$ cat config.mk
export PLATFORM = ihp-sg13g2
export DESIGN_NAME = ram_req_sched
export DESIGN_NICKNAME = d
export VERILOG_FILES = /design/src/rtl/ram_req_sched.sv
export SDC_FILE = /design/constraint.sdc
export NUM_CORES = 1
export LEC_CHECK = 0
export ABC_AREA = 1
export BUFFER_PORTS_ARGS = -buffer_cell sg13g2_buf_4
export CORE_AREA = 18 18 223 226
export CTS_CLUSTER_DIAMETER = 150
export DETAILED_ROUTE_END_ITERATION = 12
export DIE_AREA = 0 0 241 244
export PLACE_DENSITY_LB_ADDON = 0.15
export RECOVER_POWER = 50
export SYNTH_ARGS = -nofsm -noshare
export SYNTH_HDL_FRONTEND = slang
export SYNTH_SLANG_ARGS = --single-unit
$ cat constraint.sdc
create_clock -name clk -period 3.4 [get_ports clk]
set_input_delay 0.68 -clock clk [delete_from_list [all_inputs] [get_ports clk]]
set_output_delay 0.68 -clock clk [all_outputs]
set_load 0.02 [all_outputs]
$ cat src/rtl/ram_req_sched.sv
// Request scheduler for a dual-read/single-write RAM: buffered writes, two latency-2 read channels.
// Define RAM_REQ_SCHED_WR_FWD_EN to forward buffered write data instead of stalling hazarding reads.
module ram_req_sched #(
   parameter int unsigned WBUF_DEPTH = 4,
   parameter int unsigned AW         = 18,
   parameter int unsigned DW         = 16
) (
   input  logic                        clk,
   input  logic                        reset,
   input  logic                        wr_req_valid,
   output logic                        wr_req_ready,
   input  logic [AW-1:0]               wr_req_addr,
   input  logic [DW-1:0]               wr_req_data,
   input  logic                        rd_a_valid,
   output logic                        rd_a_ready,
   input  logic [AW-1:0]               rd_a_addr,
   output logic                        rd_a_rsp_valid,
   output logic [DW-1:0]               rd_a_rsp_data,
   input  logic                        rd_b_valid,
   output logic                        rd_b_ready,
   input  logic [AW-1:0]               rd_b_addr,
   output logic                        rd_b_rsp_valid,
   output logic [DW-1:0]               rd_b_rsp_data,
   input  logic                        ram_hold,
   output logic                        ram_wr,
   output logic [AW-1:0]               ram_wr_addr,
   output logic [DW-1:0]               ram_d_in,
   output logic [AW-1:0]               ram_rd_addr_a,
   output logic [AW-1:0]               ram_rd_addr_b,
   input  logic [DW-1:0]               ram_d_out_a,
   input  logic [DW-1:0]               ram_d_out_b,
   output logic [$clog2(WBUF_DEPTH):0] wbuf_count
);
   localparam int unsigned PW = $clog2(WBUF_DEPTH);

   logic [AW-1:0]         mem_addr [WBUF_DEPTH];
   logic [DW-1:0]         mem_data [WBUF_DEPTH];
   logic [PW-1:0]         wr_ptr_q, rd_ptr_q;
   logic [PW:0]           count_q, count_d;
   logic                  full, push, pop;
   logic [WBUF_DEPTH-1:0] ent_valid;

   assign full         = (count_q == (PW+1)'(WBUF_DEPTH));
   assign wr_req_ready = !reset && !full;
   assign push         = wr_req_valid && wr_req_ready;
   assign ram_wr       = !reset && (count_q != '0) && !ram_hold;
   assign pop          = ram_wr;
   assign ram_wr_addr  = reset ? '0 : mem_addr[rd_ptr_q];
   assign ram_d_in     = reset ? '0 : mem_data[rd_ptr_q];
   assign wbuf_count   = count_q;
   assign count_d      = count_q + (PW+1)'(push) - (PW+1)'(pop);

   always_ff @(posedge clk or posedge reset) begin
      if (reset) begin
         wr_ptr_q <= '0;
         rd_ptr_q <= '0;
         count_q  <= '0;
      end else begin
         if (push) wr_ptr_q <= wr_ptr_q + 1'b1;
         if (pop)  rd_ptr_q <= rd_ptr_q + 1'b1;
         count_q <= count_d;
      end
   end

   always_ff @(posedge clk) begin
      if (push) begin
         mem_addr[wr_ptr_q] <= wr_req_addr;
         mem_data[wr_ptr_q] <= wr_req_data;
      end
   end

   // An entry is live when its distance from the head is below the occupancy.
   always_comb begin
      for (int i = 0; i < WBUF_DEPTH; i++) begin
         ent_valid[i] = ({1'b0, PW'(i) - rd_ptr_q} < count_q);
      end
   end

   logic [AW-1:0] rd_addr [2];
   logic [1:0]    rd_valid, rd_ready, hazard, accept;

   assign rd_addr[0] = rd_a_addr;
   assign rd_addr[1] = rd_b_addr;
   assign rd_valid   = {rd_b_valid, rd_a_valid};
   assign accept     = rd_valid & rd_ready;
   assign rd_a_ready = rd_ready[0];
   assign rd_b_ready = rd_ready[1];

   // The head being popped still counts: the RAM only commits it at this edge.
   always_comb begin
      for (int c = 0; c < 2; c++) begin
         hazard[c] = push && (wr_req_addr == rd_addr[c]);
         for (int i = 0; i < WBUF_DEPTH; i++) begin
            if (ent_valid[i] && (mem_addr[i] == rd_addr[c])) hazard[c] = 1'b1;
         end
      end
   end

   logic [DW-1:0] rsp_src [2];

`ifdef RAM_REQ_SCHED_WR_FWD_EN
   logic [DW-1:0] fwd_data [2];
   logic [DW-1:0] fwd_q    [2];
   logic [1:0]    fwd_hit_q;

   // Scan oldest to youngest so the last match wins; an incoming write beats all.
   always_comb begin
      for (int c = 0; c < 2; c++) begin
         fwd_data[c] = '0;
         for (int k = 0; k < WBUF_DEPTH; k++) begin
            if (((PW+1)'(k) < count_q) && (mem_addr[rd_ptr_q + PW'(k)] == rd_addr[c])) begin
               fwd_data[c] = mem_data[rd_ptr_q + PW'(k)];
            end
         end
         if (push && (wr_req_addr == rd_addr[c])) fwd_data[c] = wr_req_data;
      end
   end

   always_ff @(posedge clk or posedge reset) begin
      if (reset) begin
         fwd_hit_q <= '0;
         for (int c = 0; c < 2; c++) fwd_q[c] <= '0;
      end else begin
         fwd_hit_q <= accept & hazard;
         for (int c = 0; c < 2; c++) begin
            if (accept[c]) fwd_q[c] <= fwd_data[c];
         end
      end
   end
`endif

   always_comb begin
      rsp_src[0] = ram_d_out_a;
      rsp_src[1] = ram_d_out_b;
`ifdef RAM_REQ_SCHED_WR_FWD_EN
      rd_ready = reset ? 2'b00 : 2'b11;
      for (int c = 0; c < 2; c++) begin
         if (fwd_hit_q[c]) rsp_src[c] = fwd_q[c];
      end
`else
      rd_ready = reset ? 2'b00 : ~hazard;
`endif
   end

   logic [1:0]    stage_q, rsp_valid_q;
   logic [AW-1:0] rd_addr_q  [2];
   logic [DW-1:0] rsp_data_q [2];

   always_ff @(posedge clk or posedge reset) begin
      if (reset) begin
         stage_q     <= '0;
         rsp_valid_q <= '0;
         for (int c = 0; c < 2; c++) begin
            rd_addr_q[c]  <= '0;
            rsp_data_q[c] <= '0;
         end
      end else begin
         stage_q     <= accept;
         rsp_valid_q <= stage_q;
         for (int c = 0; c < 2; c++) begin
            if (accept[c])  rd_addr_q[c]  <= rd_addr[c];
            if (stage_q[c]) rsp_data_q[c] <= rsp_src[c];
         end
      end
   end

   assign ram_rd_addr_a  = rd_addr_q[0];
   assign ram_rd_addr_b  = rd_addr_q[1];
   assign rd_a_rsp_valid = rsp_valid_q[0];
   assign rd_b_rsp_valid = rsp_valid_q[1];
   assign rd_a_rsp_data  = rsp_data_q[0];
   assign rd_b_rsp_data  = rsp_data_q[1];

endmodule
## After elaboration in Yosys (flattened, before gate mapping)

Memories as Yosys holds them, arrays and structs flattened.
Index checks and enable logic that the tools add are counted.

| storage, ports and cells | value |
|---|---|
| input port bits | 108 |
| output and inout bits | 111 |
| RAM bits | 136 |
| register bits after elaboration | 79 |
| logic and storage cells | 67 |
| memories | 2 |

Memories:

| name | depth | bits a word | rd ports | clocked after memory_dff | wr ports | RTL line | source |
|---|---|---|---|---|---|---|---|
| mem_addr | 4 | 18 | 5 | 0 | 1 | 36 | `logic [AW-1:0] mem_addr [WBUF_DEPTH];` |
| mem_data | 4 | 16 | 1 | 0 | 1 | 37 | `logic [DW-1:0] mem_data [WBUF_DEPTH];` |

| cells by class | value |
|---|---|
| bitwise gates (word level) | 2 |
| $add $sub $neg | 8 |
| mux-type cells | 13 |
| magnitude comparators | 4 |
| reduce and logical (&&, ||, !) cells | 18 |
| equality and inequality tests | 11 |

Operators with widths:

| kind | number |
|---|---|
| equality test 18 bit | 10 |
| two-way mux 18 bit | 1 |
| two-way mux 16 bit | 1 |
| logical AND 1 bit | 14 |
| less-than comparator 2 x 3 -> 1 bit | 4 |
| two-way mux 1 bit | 10 |
| adder 2 x 1 -> 2 bit, second input constant | 2 |
| subtractor 1 x 2 -> 2 bit, first input constant | 2 |
| subtractor 2 bit, first input constant | 2 |
| adder 3 x 1 -> 3 bit | 1 |
| equality test 3 bit, second input constant | 1 |
| zero test 1 bit | 3 |
| nonzero test 3 bit | 1 |
| subtractor 3 x 1 -> 3 bit | 1 |
| bitwise AND 2 bit | 1 |
| two-way mux 2 bit | 1 |
| inverter 2 bit | 1 |

## Logic depth before layout (Yosys ltp)

| depth | value |
|---|---|
| depth after elaboration | 12 |
| gate-level depth with buffers | 16 |
| mapped depth without buffers | 13 |

## Worst setup path after synthesis

No wires, ideal clock.

| path | value |
|---|---|
| path type | input to output |
| start point | input port reset |
| end point | output port rd_b_ready |
| stages on the path | 7 |
| required time | 2720 ps |
| data arrival time | 2577 ps |
| setup slack | 143 ps |
| buffers on the path | 3 |
| path through | buf_4 -> inv_1 -> nand2_1 -> nor2_2 -> buf_8 -> buf_8 -> and2_1 |

| on the way | value |
|---|---|
| longest elaborated chain between the ends | 10 |

Ends and longest elaborated chain:

| what | RTL line | source |
|---|---|---|
| start, declared | 9 | `input logic reset,` |
| zero test 1 bit (no line) | n/a |  |
| logical AND 1 bit | 44 | `assign wr_req_ready = !reset && !full;` |
| logical AND 1 bit | 45 | `assign push = wr_req_valid && wr_req_ready;` |
| logical AND 1 bit | 92 | `hazard[c] = push && (wr_req_addr == rd_addr[c]);` |
| two-way mux 1 bit (4 in series) | 94 | `if (ent_valid[i] && (mem_addr[i] == rd_addr[c])) hazard[c] = 1'b1;` |
| inverter 2 bit | 141 | `rd_ready = reset ? 2'b00 : ~hazard;` |
| two-way mux 2 bit (*) | 141 |  |
| end, declared | 20 | `output logic rd_b_ready,` |

Mark *: on every way between the ends. The rest lies on a longest branch, timed or not.

## Worst setup path after layout

Same ends and word-level chain as after synthesis.

==> impl_metrics.env <==
export IMPL_outcome="finished, final reports clean"
export IMPL_setup_tns_ps=0
export IMPL_vdd_ir_drop_max_v=0.0122
export IMPL_well_tap_count=0
export IMPL_fin_skew_ps=9.65
export IMPL_hold_depth=2
export IMPL_gp_congestion=0.603
export IMPL_grt_use_total=0.125
export IMPL_htree_levels=2
export IMPL_first_global_vias=11200
export IMPL_routed_wl_um=55800
export IMPL_crit_path_max_fanout=8
export IMPL_finalSetupViolCount=0
export IMPL_drtPass1Iterations=4
export IMPL_final_period_utilization=0.775
export IMPL_layout_nets=2032
export IMPL_clkPwrFrac=0.196
export IMPL_ctsHoldBuffers=0
export IMPL_drv_fanout=0
export IMPL_clk_pin_slew_ps=30
export IMPL_synthTopCellsByCount="nand2_1, dfrbpq_1, o21ai_1"
export IMPL_numCtsBuffers=32
export IMPL_critPathCaptureType="output pin"
export IMPL_die_area_um2=58800
export IMPL_metal3_length_um=27300
export IMPL_synth_top_cell_by_area="dfrbpq_1"
export IMPL_synth_most_common_cell="nand2_1"
export IMPL_area_delta_synth_final_pct=19.9
export IMPL_synth_top_area_frac=0.462
export IMPL_postCtsSetupBuffers=0
export IMPL_switching_share=0.299
export IMPL_clock_path_buffers=3
export IMPL_drt_iter0_drc=818
export IMPL_max_slew_worst_pin_slew_ps=514
export IMPL_cts_root_buf="buf_8"
export IMPL_vias=11300
export IMPL_cts_resized=0
export IMPL_yosysWarnings=1
export IMPL_start_util=0.546
export IMPL_netlist_area_um2=22800
export IMPL_timing_final_crit_period_ps=2630
export IMPL_wl_per_cell_um=29.0
export IMPL_max_freq_mhz=380
export IMPL_power_density_nw_per_um2=379
export IMPL_netlist_instances=1529
export IMPL_slew_viol_final=0
export IMPL_num_antenna_cells=0
export IMPL_regArea_um2=10500
export IMPL_cp_arrival_ps=1950
export IMPL_nFillCells=2170
export IMPL_place_port_buffers=218
export IMPL_hpwl_um=46000
export IMPL_p_sw_mw=3.10
export IMPL_p_seq_frac=0.503
export IMPL_antenna_found_initial=0
export IMPL_synth_distinct_cells=28
export IMPL_p_leak_nw=1060
export IMPL_synth_area_leaders="dfrbpq_1, nand2_1, o21ai_1"
export IMPL_pwr_share_comb=0.301
export IMPL_whs_ps=282
export IMPL_coreArea_um2=41700
export IMPL_drc_errors=0
export IMPL_num_rows=54
export IMPL_wl_metal4_um=3230
export IMPL_worst_r2r_path_depth=9
export IMPL_grt_pass1_wl_um=83600
export IMPL_synth_flop_cell="dfrbpq_1"
export IMPL_die_w_um=241
export IMPL_multi_input_area_um2=10300
export IMPL_overflow=0
export IMPL_die_h_um=244
export IMPL_ys_seq_area_frac=0.462
export IMPL_hold_violations=0
export IMPL_grt_start_max_net_pins=9
export IMPL_postRouteAntennaNets=0
export IMPL_insertion_delay_ps=320
export IMPL_final_layout_size_suffix_gt1_frac=0.113
export IMPL_via_per_inst=5.87
export IMPL_startpoint_type="input port"
export IMPL_rsz0062_at_grt="no"
export IMPL_tritoncts="built"
export IMPL_ys_ff_latch=215
export IMPL_drv_cap=0
export IMPL_cts_sinks=215
export IMPL_wl_metal2_um=25100
export IMPL_postSynthAreaPerCell_um2=14.9
export IMPL_relSlewSlack=0.795
export IMPL_io_pins=219
export IMPL_hold_path_class="reg2reg"
export IMPL_internal_power_mw=7.26
export IMPL_crit_required_ps=2720
export IMPL_worst_setup_path_type="in2out"
worst max-delay path: stages:
cell	delay, ps
buf_1	110
a21oi_1	140
nand2_1	290
inv_1	230
nand2_2	90
nor2_2	60
nand2_2	50
nand2_2	30
nor2_2	70
and2_1	110
buf_4	100
path summary, 6_finish.rpt:
path                                  start                to  slack (ps)
max reg2reg                   wbuf_count[0]    mem_addr[2][5]        1160
min                        ram_rd_addr_b[3]  ram_rd_addr_b[3]         280
max in group asynchronous             reset  rd_b_rsp_data[6]        1720
max                                   reset        rd_b_ready         770
min reg2reg                ram_rd_addr_b[3]  ram_rd_addr_b[3]         280
min in group asynchronous             reset       rd_ptr_q[0]         740
per-layer routing:
layer / track usage / vias to the layer above / share of wire
Metal5: 0 / - / 0.0030
Metal4: 0.00665 / 18 / 0.058
Metal3: 0.216 / 422 / 0.49
Metal2: 0.284 / 5123 / 0.45
Metal1: - / 5734 / -
placed cells by master (no fill, tap or decap):
cell / instances
nand2_1: 332
dfrbpq_1: 215
buf_1: 197
o21ai_1: 195
buf_4: 139
tiehi: 136
nor2_1: 109
inv_1: 106
xnor2_1: 74
a21oi_1: 63
xor2_1: 55
nand2b_1: 53
nand3_1: 45
nand4_1: 38
mux2_1: 32
nand2_2: 31
buf_16: 28
a21o_1: 26
nor3_1: 11
nor2b_1: 10
nor2_2: 8
buf_8: 5
a22oi_1: 4
dlygate4sd2_1: 4
inv_2: 3
and2_1: 2
buf_2: 2
inv_4: 1
layout make-up:
type | instances | share of cell area
clock inverter | 1 | 0.000199
multi-input combinational | 1088 | 0.377
tie | 136 | 0.0361
sequential | 215 | 0.385
timing repair buffer | 342 | 0.129
clock buffer | 33 | 0.0508
inverter | 109 | 0.0221
metrics by stage:
| stage | instances | setup WS, ps | power (mW) | util | instance area, um^2 |
|---|---|---|---|---|---|
| 2_1_floorplan | 1664 | 143 | 7.15 | - | 23800 |
| 3_3_place_gp | 1890 | 908 | 8.31 | 0.635 | 26500 |
| 4_1_cts | 1924 | 792 | 10.4 | 0.669 | 27900 |
| 6_report | 1924 | 766 | 10.4 | 0.655 | 27300 |
| 5_1_grt | 1924 | 631 | 10.9 | 0.655 | 27300 |
| 3_5_place_dp | 1890 | 917 | 8.39 | 0.635 | 26500 |
registers in the layout, indices dropped and copies added, names as in the netlist:
| register | cells |
|---|---|
| rd_a_rsp_data | 16 |
| stage_q | 2 |
| rsp_valid_q | 2 |
| ram_rd_addr_a | 18 |
| rd_ptr_q | 2 |
| wbuf_count | 3 |
| ram_rd_addr_b | 18 |
| rd_b_rsp_data | 16 |
| mem_addr | 72 |
| wr_ptr_q | 2 |
| mem_data | 64 |
power groups by stage:
| stage | sequential (mW) | combinational [mW] | clock, mW |
|---|---|---|---|
| after floorplan | 5.08 | 2.06 | 0 |
| after global placement | 5.21 | 3.10 | 0 |
| after detailed placement | 5.23 | 3.16 | 0 |
| after CTS | 5.22 | 3.18 | 2.04 |
| after global routing | 5.29 | 3.45 | 2.13 |
| final | 5.21 | 3.12 | 2.03 |
cell families after synthesis:
| group | share of synthesized area |
|---|---|
| multiplexers | 0.0255 |
| flip-flops | 0.462 |
| AO/OA/AOI/OAI | 0.120 |
| buffers and inverters | 0.0852 |
| XOR/XNOR | 0.0821 |
| AND/OR/NAND/NOR | 0.225 |
| other | 0.000318 |
Power figures use the tool's default switching activity.
